===== src/rtl/ac3_pkg.sv =====
`default_nettype none
// ============================================================================
// Module  : ac3_pkg
// Purpose : Shared definitions for the AC3 accumulation stage: controller
//           state encoding, accumulator width helper and default job size.
// Ports   : none (package)
// Rev     : 1.0 - initial release
// ============================================================================
package ac3_pkg;

  // Default maximum operand count per job (3x3xN_filter_max/16).
  localparam int unsigned AC3_MNO_DEFAULT = 288;

  typedef enum logic [1:0] {
    ST_IDLE  = 2'd0,
    ST_ACCUM = 2'd1,
    ST_OUT   = 2'd2
  } ac3_state_e;

  // Accumulator width: multiplier fan-in growth + product width + operand
  // count growth + one guard bit, so a legal job can never wrap.
  function automatic int unsigned ac3_acc_width(input int unsigned m,
                                                input int unsigned pa,
                                                input int unsigned pw,
                                                input int unsigned mno);
    return $clog2(m) + pa + pw + $clog2(mno) + 1;
  endfunction

endpackage
`default_nettype wire


===== src/rtl/ac3_adder.sv =====
`default_nettype none
// ============================================================================
// Module  : ac3_adder
// Purpose : AC3 accumulate adder, adds the AC2 partial sum to the value held
//           in the accumulator register. Purely combinational, modulo 2^W.
// Ports   : in_from_ac2 [W] - partial sum from the AC2 tree
//           in_from_reg [W] - current accumulator contents
//           sum_out     [W] - in_from_ac2 + in_from_reg
// Rev     : 1.0 - initial release
// ============================================================================
module ac3_adder #(
  parameter int unsigned W = 26
) (
  input  logic [W-1:0] in_from_ac2,
  input  logic [W-1:0] in_from_reg,
  output logic [W-1:0] sum_out
);

  assign sum_out = in_from_ac2 + in_from_reg;

endmodule
`default_nettype wire


===== src/rtl/ac3_accum_ctrl.sv =====
`default_nettype none
// ============================================================================
// Module  : ac3_accum_ctrl
// Purpose : AC3 sequencer. Accepts a job length, accumulates that many AC2
//           partial sums through ac3_adder into a wide register and presents
//           the final sum downstream with a valid/ready handshake.
// Ports   : clk, rst          - clock, synchronous active-high reset
//           start, num_ops    - job request and length (sampled in IDLE)
//           in_valid, in_data - AC2 partial sum stream
//           in_ready          - a beat is accepted when in_valid & in_ready
//           out_valid,out_data- final sum, held until out_ready
//           out_ready         - downstream accept
//           busy              - controller not idle
//           err               - one-cycle pulse after an illegal start
// Rev     : 1.0 - initial release
// ============================================================================
module ac3_accum_ctrl
  import ac3_pkg::*;
#(
  parameter  int unsigned M   = 16,
  parameter  int unsigned PA  = 8,
  parameter  int unsigned PW  = 4,
  parameter  int unsigned MNO = AC3_MNO_DEFAULT,
  localparam int unsigned W   = ac3_acc_width(M, PA, PW, MNO),
  localparam int unsigned CW  = $clog2(MNO + 1)
) (
  input  logic          clk,
  input  logic          rst,
  input  logic          start,
  input  logic [CW-1:0] num_ops,
  input  logic          in_valid,
  input  logic [W-1:0]  in_data,
  output logic          in_ready,
  output logic          out_valid,
  output logic [W-1:0]  out_data,
  input  logic          out_ready,
  output logic          busy,
  output logic          err
);

  localparam logic [CW-1:0] MNO_C = CW'(MNO);
  localparam logic [CW-1:0] ONE_C = CW'(1);

  ac3_state_e    state_q, state_d;
  logic [W-1:0]  acc_q,   acc_d;
  logic [CW-1:0] cnt_q,   cnt_d;
  logic [CW-1:0] len_q,   len_d;
  logic          err_q,   err_d;

  logic [W-1:0]  sum_w;
  logic          beat_w;
  logic          legal_w;

  ac3_adder #(
    .W (W)
  ) u_adder (
    .in_from_ac2 (in_data),
    .in_from_reg (acc_q),
    .sum_out     (sum_w)
  );

  // Beats only land while in ACCUM; in_ready is a pure state decode.
  assign beat_w  = in_valid & in_ready;
  assign legal_w = (num_ops != '0) && (num_ops <= MNO_C);

  always_comb begin
    state_d = state_q;
    acc_d   = acc_q;
    cnt_d   = cnt_q;
    len_d   = len_q;
    err_d   = 1'b0;
    unique case (state_q)
      ST_IDLE: begin
        if (start) begin
          if (legal_w) begin
            len_d   = num_ops;
            acc_d   = '0;
            cnt_d   = '0;
            state_d = ST_ACCUM;
          end else begin
            // Illegal length: flag it, leave the accumulator untouched.
            err_d = 1'b1;
          end
        end
      end
      ST_ACCUM: begin
        if (beat_w) begin
          acc_d = sum_w;
          cnt_d = cnt_q + ONE_C;
          // Last beat of the job: the sum is complete on the next cycle.
          if (cnt_q == len_q - ONE_C) begin
            state_d = ST_OUT;
          end
        end
      end
      ST_OUT: begin
        if (out_ready) begin
          state_d = ST_IDLE;
        end
      end
      default: state_d = ST_IDLE;
    endcase
  end

  always_ff @(posedge clk) begin
    if (rst) begin
      state_q <= ST_IDLE;
      acc_q   <= '0;
      cnt_q   <= '0;
      len_q   <= '0;
      err_q   <= 1'b0;
    end else begin
      state_q <= state_d;
      acc_q   <= acc_d;
      cnt_q   <= cnt_d;
      len_q   <= len_d;
      err_q   <= err_d;
    end
  end

  assign in_ready  = (state_q == ST_ACCUM);
  assign out_valid = (state_q == ST_OUT);
  assign busy      = (state_q != ST_IDLE);
  assign err       = err_q;
  // Data is only meaningful with out_valid; hold it at zero otherwise.
  assign out_data  = out_valid ? acc_q : '0;

endmodule
`default_nettype wire


===== config.mk =====
export PLATFORM = ihp-sg13g2
export DESIGN_NAME = ac3_accum_ctrl
export DESIGN_NICKNAME = d
export VERILOG_FILES = /design/src/rtl/ac3_pkg.sv /design/src/rtl/ac3_adder.sv /design/src/rtl/ac3_accum_ctrl.sv
export SDC_FILE = /design/constraint.sdc
export NUM_CORES = 1
export LEC_CHECK = 0
export BUFFER_PORTS_ARGS = -buffer_cell sg13g2_buf_2
export CAP_MARGIN = 20
export CORE_MARGIN = 35
export CORE_UTILIZATION = 58
export DETAILED_ROUTE_END_ITERATION = 10
export HOLD_SLACK_MARGIN = 0.03
export PLACE_DENSITY = 0.82
export SYNTH_ARGS = -nofsm -noshare
export SYNTH_HDL_FRONTEND = slang
export SYNTH_SLANG_ARGS = --single-unit

===== constraint.sdc =====
create_clock -name clk -period 2.8 [get_ports clk]
set_input_delay 0.7 -clock clk [delete_from_list [all_inputs] [get_ports clk]]
set_output_delay 0.7 -clock clk [all_outputs]
set_load 0.1 [all_outputs]

==> results of run 1 <==
## placed cells by master (no fill, tap or decap), drive strengths merged
master,Yosys,final
and2,35,35
nor3,18,18
nand2b,14,14
nand3b,1,1
nor2b,13,13
nand4,8,8
buf,31,102
nor2,72,72
a221oi,12,12
o21ai,46,46
xnor2,18,18
xor2,18,18
inv,24,25
or2,9,9
nor4,6,6
nand2,53,53
or3,1,1
mux2,1,1
and3,3,3
dfrbpq,47,47
tiehi,1,47
a21oi,43,43
a21o,11,11
nand3,11,11
a22oi,22,22
## worst max-delay path by stage
| stage | to | slack, ns | startpoint |
|---|---|---|---|
| 6_report | acc_q[25]$_SDFFE_PP0P_ | 0.28 | in_data[4] |
| 5_1_grt | acc_q[24]$_SDFFE_PP0P_ | 0.09 | in_data[1] |
| 3_3_place_gp | acc_q[25]$_SDFFE_PP0P_ | 0.13 | in_data[1] |
| 2_1_floorplan | acc_q[25]$_SDFFE_PP0P_ | 0.29 | in_data[14] |
| 4_1_cts | acc_q[25]$_SDFFE_PP0P_ | 0.32 | in_data[1] |
| 3_5_place_dp | acc_q[25]$_SDFFE_PP0P_ | 0.07 | in_data[1] |
## where the power goes
part	internal, W	switching, W	total (W)
clock network	0.000120	0.000158	0.000278
registers	0.000945	0.0000226	0.000968
logic	0.000101	0.000173	0.000273
## per-stage QoR
stage / worst slack, ns / hold slack (ns)
CTS: 0.318 / 0.309
detailed placement: 0.0689 / 0.297
global route: 0.0869 / 0.343
finish: 0.277 / 0.303
floorplan: 0.294 / 0.278
global placement: 0.133 / 0.294
## worst reg2reg max path, delay by kind of cell (launching register included)
kind               cells  stage delay [ns]
AOI/OAI and AO/OA      7             0.89
and+or+nand+nor        5             0.84
DFF                    1             0.24
muxes                  1             0.16
## registers in the layout (all words and copies together) (netlist names)
name / count
acc_q: 26
state_q: 2
err: 1
cnt_q: 9
len_q: 9
## kinds of logic (layout without fill, tap and decap cells)
logic type | after synthesis | after routing | share of synthesized area, %
compound gates | 134 | 134 | 20.3
xor+xnor | 36 | 36 | 7.73
buf+inv | 56 | 127 | 7.14
flops | 47 | 47 | 34.1
mux | 1 | 1 | 0.268
other cells | 1 | 47 | 0.107
simple gates | 244 | 244 | 30.4
## routing by layer
layer / part of all wire [%] / GRT usage [%] / vias to the layer above
Metal5: 0 / 0 / -
Metal4: 4.3 / 0.238 / 0
Metal3: 42 / 9.32 / 88
Metal2: 54 / 15.9 / 1673
Metal1: - / - / 1982
## area by class of cell
| type | count | area [sq um] | area share [%] |
|---|---|---|---|
| clock buffer | 9 | 131 | 1.70 |
| clock inverter | 1 | 5.44 | 0.0709 |
| inverter | 24 | 132 | 1.72 |
| multi-input combinational | 415 | 3970 | 51.7 |
| sequential | 47 | 2300 | 30.0 |
| tie | 47 | 341 | 4.44 |
| timing repair buffer | 93 | 800 | 10.4 |
==> metrics, run 1 <==
IO Count=70; Max-Slew Margin vs Limit=86.7%; Non-Filler Instances=around 640; DRC violations left=0; vias per cell=5.89; Fmax achieved=roughly 400 MHz; #FFs+latches synth=47; Starting Density=61.6%; Metal3 routed WL=6130 um; global route overflow=0; Setup crit end kind=flop; DR iter-0 viols=196; TritonCTS Buffers=9; Area growth, synth to finish=13.6%; Rows=27; Leak=235 nW; worst skew pair latency=0.23 ns; Diodes inserted=0; largest net degree at the start of global routing=9; Filler cells=579; cell taking the most area after synthesis=dfrbpq_1; Commonest cells post-synth=71 x nor2_1, 53 x nand2_1, 47 x dfrbpq_1, 46 x o21ai_1, 41 x a21oi_1; tap cells=0; delay of the slowest critical-path stage=around 0.23 ns; max-slew violation count=0; HP Start=len_q[6]$_SDFFE_PP0P_; H-tree lvl count=3; status=finished, final reports clean; Worst Hold Path EP=len_q[6]$_SDFFE_PP0P_; pwr dens=198 nW/um^2; dpl hpwl=12100 um; Final Hold Violating Endpoints=0; crit-path cells=buf_2 > nor2_1 > o21ai_1 > a22oi_1 > nand4_1 > o21ai_1 > a21oi_1 > nor4_2 > a221oi_1 > nor3_2 > a21o_1 > nand4_1 > mux2_1 > a21oi_2; Total Power=0.00152 W; Synth area leaders=dfrbpq_1 34%, nor2_1 7.6%, o21ai_1 6.2%; Buffers & Inverters on Critical Path=1; clk buf depth=2; chip width=178 um; GRT Resource Usage Total=6.19%; final setup vio count=0; first-pass GRT wire length=22600 um; Synth Flop Type=dfrbpq_1; Pre-Repair DR Iteration Count=4; Final Cycle Share=90.1%; Worst Hold Path Cells=2; most common cell in the netlist=nor2_1; clock skew=0.00541 ns; max-cap violation count=0; reg2reg end=acc_q[25]$_SDFFE_PP0P_; share of the synthesized area in the top cell type=between 30% and 40%; final net count=677; Synth Instances=roughly 520; Ys Warns=1; die area=between 30000 and 40000 sq um; Min-Delay Path Class=flop to flop; wl on Metal2=just under 8000 um; DP Area=7550 sq um; mapped cell area=6760 sq um; port buffer count=69; mean routed wirelength per cell=23.1 um; max-fanout violation count=0; Clock Sinks=47; CTS tree=built; wire length on Metal4=633 um; cells on worst reg2reg path=13; Reg2Reg Launch Point=acc_q[4]$_SDFFE_PP0P_; Total Wirelength=14700 um; Fin Setup TNS=0 ns; CP Depth=14; via count=3743; CTS hold repair buffers=0; peak supply drop=0.00233 V; CP top delay family=compound AO/OA/AOI/OAI gates; worst slew pin tran=between 0.3 and 0.4 ns; GP Congestion=0.522; RSZ-0062 raised after global routing=no; layout cell share with drive strength beyond 1=13.7%; Syn Area/Cell=13.0 sq um; FF-to-FF setup slack=about 0.57 ns; clock root cell=buf_4; Final min period=2.52 ns; Yosys cell types=34; Startpoint Class=input pin; crit path kind=input pin to flop; Post-DRT Antenna Nets=0; Critical Path RT=between 2 and 3 ns; core area=11000 sq um; initial antenna violation count=0; Seq/Total Area, Yosys=approximately a third; Die H=178 um; Max FO, Critical Path=5; final instance area=~7700 sq um; post-CTS setup buffers=0; Reg clk slew, reported paths=~0.050 ns; crit path max-delay cell type=nor4_2; final core occ=roughly 70%; Cells after DPL=around 630; CTS-repair resized insts=0; CP arrival=2.64 ns; number of global-route vias before repair=3616
Note: power is estimated with default switching activity, not from simulation.
==> run 2, diff against run 1 <==
CORE_ASPECT_RATIO = 1.4   (was unset)
==> run 2 against run 1 <==
Against the previous run:
- combinational power about the same
- design area about the same
- flip-flop and latch count is the same
- largest power group unchanged
- die area rose by 0.68%
- largest cell class unchanged
- worst setup slack lost 0.11 ns
- first-iteration DRC count fell by 16%
- total power fell by 0.25%
==> metrics, run 2 (same netlist as run 1, synthesis figures left out) <==
Buffers & Inverters on Critical Path=1 (unchanged); dpl hpwl=12200 um (+0.35%); RSZ-0062 raised after global routing=no; number of global-route vias before repair=3509 (-3.0%); Total Wirelength=14700 um (-0.24%); Rows=33 (+22%); clock skew=0.00470 ns (-0.000711 ns); core area=11400 sq um (+3.7%); Max-Slew Margin vs Limit=88.6% (+1.9 points); final setup vio count=0 (unchanged); die area=31900 sq um (+0.68%); worst skew pair latency=0.23 ns (about the same); max-slew violation count=0 (unchanged); global route overflow=0 (unchanged); first-pass GRT wire length=22900 um (+1.1%); max-fanout violation count=0 (unchanged); vias per cell=5.88 (-0.10%); Final min period=2.63 ns (+0.107 ns); Top reg by flops=acc_q; final core occ=67.6% (-2.4 points); Min-Delay Path Class=flop to flop; Diodes inserted=0 (unchanged); Startpoint Class=input pin; Final Cycle Share=94.0% (+3.8 points); CTS hold repair buffers=0 (unchanged); Total Power=0.00151 W (-0.25%); pwr dens=197 nW/um^2 (-0.35%); peak supply drop=0.00177 V (-24%); FF-to-FF setup slack=0.44 ns (-0.13 ns); layout cell share with drive strength beyond 1=13.7% (-0.021 points); Max FO, Critical Path=5 (unchanged); initial antenna violation count=0 (unchanged); Largest register FFs=26 (unchanged); largest net degree at the start of global routing=9 (unchanged); Fmax achieved=380 MHz (-4.1%); CP top delay family=compound AO/OA/AOI/OAI gates; Leak=255 nW (+8.4%); CTS-repair resized insts=0 (unchanged); most used cell, CP=nand4_1; largest registers in the final layout=acc_q x26, cnt_q x9, len_q x9; Filler cells=631 (+9.0%); crit-path cells=buf_2 > nor2_1 > nor4_1 > a22oi_1 > nand4_1 > o21ai_1 > nand4_1 > nand4_1 > a221oi_1 > a21o_1 > o21ai_1 > xnor2_1 > or2_1 > a221oi_1; delay of the slowest critical-path stage=0.31 ns (+0.08 ns); status=finished, final reports clean; worst slew pin tran=0.285 ns (-0.0485 ns); crit path kind=input pin to flop; multi-input logic area=3970 sq um (unchanged); chip width=161 um (-9.4%); Reg clk slew, reported paths=0.05 ns (about the same); CP arrival=2.72 ns (+0.08 ns); Clock Sinks=47 (unchanged); DR iter-0 viols=165 (-16%); mean routed wirelength per cell=23.0 um (-0.40%); clock root cell=buf_4; Die H=198 um (+11%); Pre-Repair DR Iteration Count=4 (unchanged); DRC violations left=0 (unchanged); Seq. cell area=2300 sq um (unchanged); Area growth, synth to finish=13.7% (about the same); GP Congestion=0.539 (+3.3%); IO Count=70 (unchanged); Post-DRT Antenna Nets=0 (unchanged); TritonCTS Buffers=9 (unchanged); crit path max-delay cell type=a221oi_1; GRT Resource Usage Total=6.16% (-0.028 points); port buffer count=69 (unchanged); Critical Path RT=2.89 ns (-0.03 ns); post-CTS setup buffers=0 (unchanged); Setup crit end kind=flop; Final Hold Violating Endpoints=0 (unchanged); max-cap violation count=0 (unchanged); most common cell after layout, fill and taps aside=nor2_1; final net count=678 (+0.15%); CTS tree=built; leading cell types in the layout, fill and taps excluded=71 x nor2_1, 69 x buf_2, 53 x nand2_1; via count=3745 (+0.053%); clk buf depth=2 (unchanged); Starting Density=59.4% (-2.2 points); tap cells=0 (unchanged); H-tree lvl count=3 (unchanged)
[run 2: changes by cell type in the layout (fill, tap and decap cells not counted), sizes merged]
cell  previous run  this run
buf            102       103
[run 2: cell type report]
| class | count | share of cell area [%] |
|---|---|---|
| clock inverter | 1 | 0.0708 |
| multi-input combinational | 415 | 51.6 |
| timing repair buffer | 94 | 10.5 |
| sequential | 47 | 29.9 |
| tie | 47 | 4.44 |
| clock buffer | 9 | 1.70 |
| inverter | 24 | 1.72 |
[run 2: where the power goes]
group	internal [W]	switching, W
logic	0.000101	0.000173
registers	0.000945	0.0000232
clock network	0.000119	0.000152
[run 2: final timing paths]
kind | endpoint | startpoint | cells past startpoint
max | acc_q[22]$_SDFFE_PP0P_ | in_data[4] | 14
max reg2reg | acc_q[22]$_SDFFE_PP0P_ | acc_q[5]$_SDFFE_PP0P_ | 13
min reg2reg | len_q[7]$_SDFFE_PP0P_ | len_q[7]$_SDFFE_PP0P_ | 2
min | len_q[7]$_SDFFE_PP0P_ | len_q[7]$_SDFFE_PP0P_ | 2
[run 2: worst min-delay path: cells and delay by family, from the launching register on]
family	cells	cell delay (ns)
flops	1	0.20
compound gates	1	0.06
simple gates	1	0.04
[run 2: stage by stage]
stage	hold WS, ns	TNS, ns	area [sq um]	worst slack [ns]	instances
2_1_floorplan	0.278	0	7100	0.294	565
3_3_place_gp	0.305	0	7550	0.0931	627
3_5_place_dp	0.314	-0.0251	7550	-0.0251	627
4_1_cts	0.327	0	7690	0.208	637
5_1_grt	0.343	0	7690	0.0368	637
6_report	0.330	0	7690	0.169	637
[run 2: routing by layer]
| layer | track usage [%] | wire length (um) | vias to the layer above |
|---|---|---|---|
| Metal1 | - | - | 1985 |
| Metal5 | 0 | 0 | - |
| Metal2 | 16.5 | 8220 | 1665 |
| Metal4 | 0.0695 | 412 | 0 |
| Metal3 | 8.94 | 6040 | 95 |
==> run 3, diff against run 2 <==
RECOVER_POWER = 25   (was unset)
==> run 3 against run 2 <==
Against the previous run:
- flip-flop and latch count unchanged
- clock-buffer cell count unchanged
- register-to-register slack lost 0.02 ns
- cell count unchanged
==> metrics, run 3 (same netlist as run 1, synthesis figures left out) <==
final setup vio count=0 (unchanged); crit path kind=input pin to flop; Fmax achieved=377 MHz (-0.76%); die area=31900 sq um (unchanged); largest registers in the final layout=acc_q x26, cnt_q x9, len_q x9; Rows=33 (unchanged); largest net degree at the start of global routing=9 (unchanged); TritonCTS Buffers=9 (unchanged); H-tree lvl count=3 (unchanged); RSZ-0062 raised after global routing=no; leading cell types in the layout, fill and taps excluded=71 x nor2_1, 59 x buf_2, 53 x nand2_1; Worst Hold Path Cells=2 (unchanged); cells on worst reg2reg path=13 (unchanged); Non-Filler Instances=637 (unchanged); Metal3 routed WL=5970 um (-1.0%); DRC violations left=0 (unchanged); tap cells=0 (unchanged); initial antenna violation count=0 (unchanged); core area=11400 sq um (unchanged); Max FO, Critical Path=5 (unchanged); Power Internal=0.00116 W (-0.11%); final net count=678 (unchanged); GP Congestion=0.539 (unchanged); global route overflow=0 (unchanged); Largest register FFs=26 (unchanged); Post-DRT Antenna Nets=0 (unchanged); Combinational Power Share=18.0% (about the same); CP arrival=2.74 ns (+0.02 ns); worst slew pin tran=0.437 ns (+0.152 ns); Final Worst Setup Slack=0.149 ns (-0.0201 ns); CTS tree=built; most common cell after layout, fill and taps aside=nor2_1; wl on Metal2=8220 um (about the same); dpl hpwl=12200 um (unchanged); most used cell, CP=nand4_1; Cells after DPL=627 (unchanged); Total Wirelength=14600 um (-0.20%); chip width=161 um (unchanged); Starting Density=59.4% (unchanged); Buffers & Inverters on Critical Path=1 (unchanged); layout cell share with drive strength beyond 1=12.1% (-1.6 points); Worst Hold Path EP=len_q[6]$_SDFFE_PP0P_; port buffer count=69 (unchanged); Post-Place Worst Slack=-0.0251 ns (unchanged); Diodes inserted=0 (unchanged); first-pass GRT wire length=22900 um (unchanged); max-slew violation count=0 (unchanged); CP top delay family=compound AO/OA/AOI/OAI gates; delay of the slowest critical-path stage=0.31 ns (about the same); clk buf depth=2 (unchanged); GRT Resource Usage Total=6.16% (unchanged); Startpoint Class=input pin; Total Power=0.00151 W (-0.18%); Die H=198 um (unchanged); clock skew=0.00441 ns (-0.000292 ns); Final min period=2.65 ns (+0.0201 ns); crit-path cells=buf_2 > nor2_1 > nor4_1 > a22oi_1 > nand4_1 > o21ai_1 > nand4_1 > nand4_1 > a221oi_1 > a21o_1 > o21ai_1 > xnor2_1 > or2_1 > a221oi_1; status=finished, final reports clean; Max-Slew Margin vs Limit=82.6% (-6.1 points); Leak=255 nW (about the same); HP Start=len_q[6]$_SDFFE_PP0P_; Final Hold Violating Endpoints=0 (unchanged); via count=3749 (+0.11%); CTS hold repair buffers=0 (unchanged); Fin Setup TNS=0 ns (unchanged); mean routed wirelength per cell=23.0 um (-0.20%); Pre-Repair DR Iteration Count=4 (unchanged); DP Area=7550 sq um (unchanged); Sequential Power Share=64.1% (+0.2 points); Reg2Reg Launch Point=acc_q[5]$_SDFFE_PP0P_; peak supply drop=0.00162 V (-8.4%); FF-to-FF setup slack=0.42 ns (-0.02 ns); max-cap violation count=0 (unchanged); Filler cells=637 (+0.95%); pwr dens=197 nW/um^2 (about the same); Critical Path RT=2.89 ns (about the same); IO Count=70 (unchanged); reg2reg end=acc_q[22]$_SDFFE_PP0P_; Top Metal Used=Metal5; CTS-repair resized insts=0 (unchanged); vias per cell=5.89 (+0.11%); Net Switching=0.000347 W (-0.43%); worst skew pair latency=0.23 ns (about the same); Reg clk slew, reported paths=0.05 ns (about the same); Setup crit end kind=flop; crit path max-delay cell type=a221oi_1; post-CTS setup buffers=0 (unchanged); Final Cycle Share=94.7% (+0.72 points); Sw Share=23.0% (-0.058 points); Area growth, synth to finish=13.4%; clock share of power=17.9% (about the same); Min-Delay Path Class=flop to flop; clock root cell=buf_4; DR iter-0 viols=192 (+16%); final instance area=7670 sq um (-0.24%); number of global-route vias before repair=3509 (unchanged); Top reg by flops=acc_q; Clock Sinks=47 (unchanged); wire length on Metal4=435 um (+5.6%); max-fanout violation count=0 (unchanged)
-- run 3: through the flow --
| stage | hold WS, ns | util [%] |
|---|---|---|
| after floorplan | 0.278 | - |
| after detailed placement | 0.314 | 66.4 |
| after CTS | 0.327 | 67.6 |
| after global placement | 0.305 | 66.4 |
| after global routing | 0.343 | 67.4 |
| final | 0.328 | 67.4 |
-- run 3: power groups by stage --
stage / sequential, W / clock, W / combinational [W]
after floorplan: 0.000973 / 0 / 0.000209
after global placement: 0.000980 / 0 / 0.000261
after detailed placement: 0.000981 / 0 / 0.000270
after CTS: 0.000968 / 0.000280 / 0.000272
after global routing: 0.000970 / 0.000303 / 0.000304
final: 0.000968 / 0.000271 / 0.000273
-- run 3: routing by layer --
layer / GRT usage, % / vias up
Metal1: - / 1985
Metal2: 16.5 / 1656
Metal3: 8.94 / 105
Metal4: 0.0695 / 3
Metal5: 0 / -
-- run 3: area by class of cell --
| class | instances | area (sq um) | area share, % |
|---|---|---|---|
| inverter | 24 | 132 | 1.73 |
| clock buffer | 9 | 131 | 1.70 |
| tie | 47 | 341 | 4.45 |
| timing repair buffer | 94 | 789 | 10.3 |
| sequential | 47 | 2300 | 30.0 |
| clock inverter | 1 | 5.44 | 0.0710 |
| multi-input combinational | 415 | 3970 | 51.8 |
-- run 3: worst max-delay path by stage --
stage,startpoint,endpoint,slack (ns),depth (start not counted)
6_report,in_data[4],acc_q[22]$_SDFFE_PP0P_,0.15,14
5_1_grt,in_data[4],acc_q[22]$_SDFFE_PP0P_,0.04,14
4_1_cts,in_data[4],acc_q[22]$_SDFFE_PP0P_,0.21,14
3_5_place_dp,in_data[4],acc_q[22]$_SDFFE_PP0P_,-0.03,14
3_3_place_gp,in_data[4],acc_q[22]$_SDFFE_PP0P_,0.09,14
2_1_floorplan,in_data[14],acc_q[25]$_SDFFE_PP0P_,0.29,14
-- run 3: worst register-to-register path, stage delays in order (launching register included) --
cell and delay [ns]:
dfrbpq_1 0.26, nor2_1 0.07, nor4_1 0.23, a22oi_1 0.15, nand4_1 0.10, o21ai_1 0.16
nand4_1 0.10, nand4_1 0.25, a221oi_1 0.31, a21o_1 0.18, o21ai_1 0.07, xnor2_1 0.13
or2_1 0.11, a221oi_1 0.12
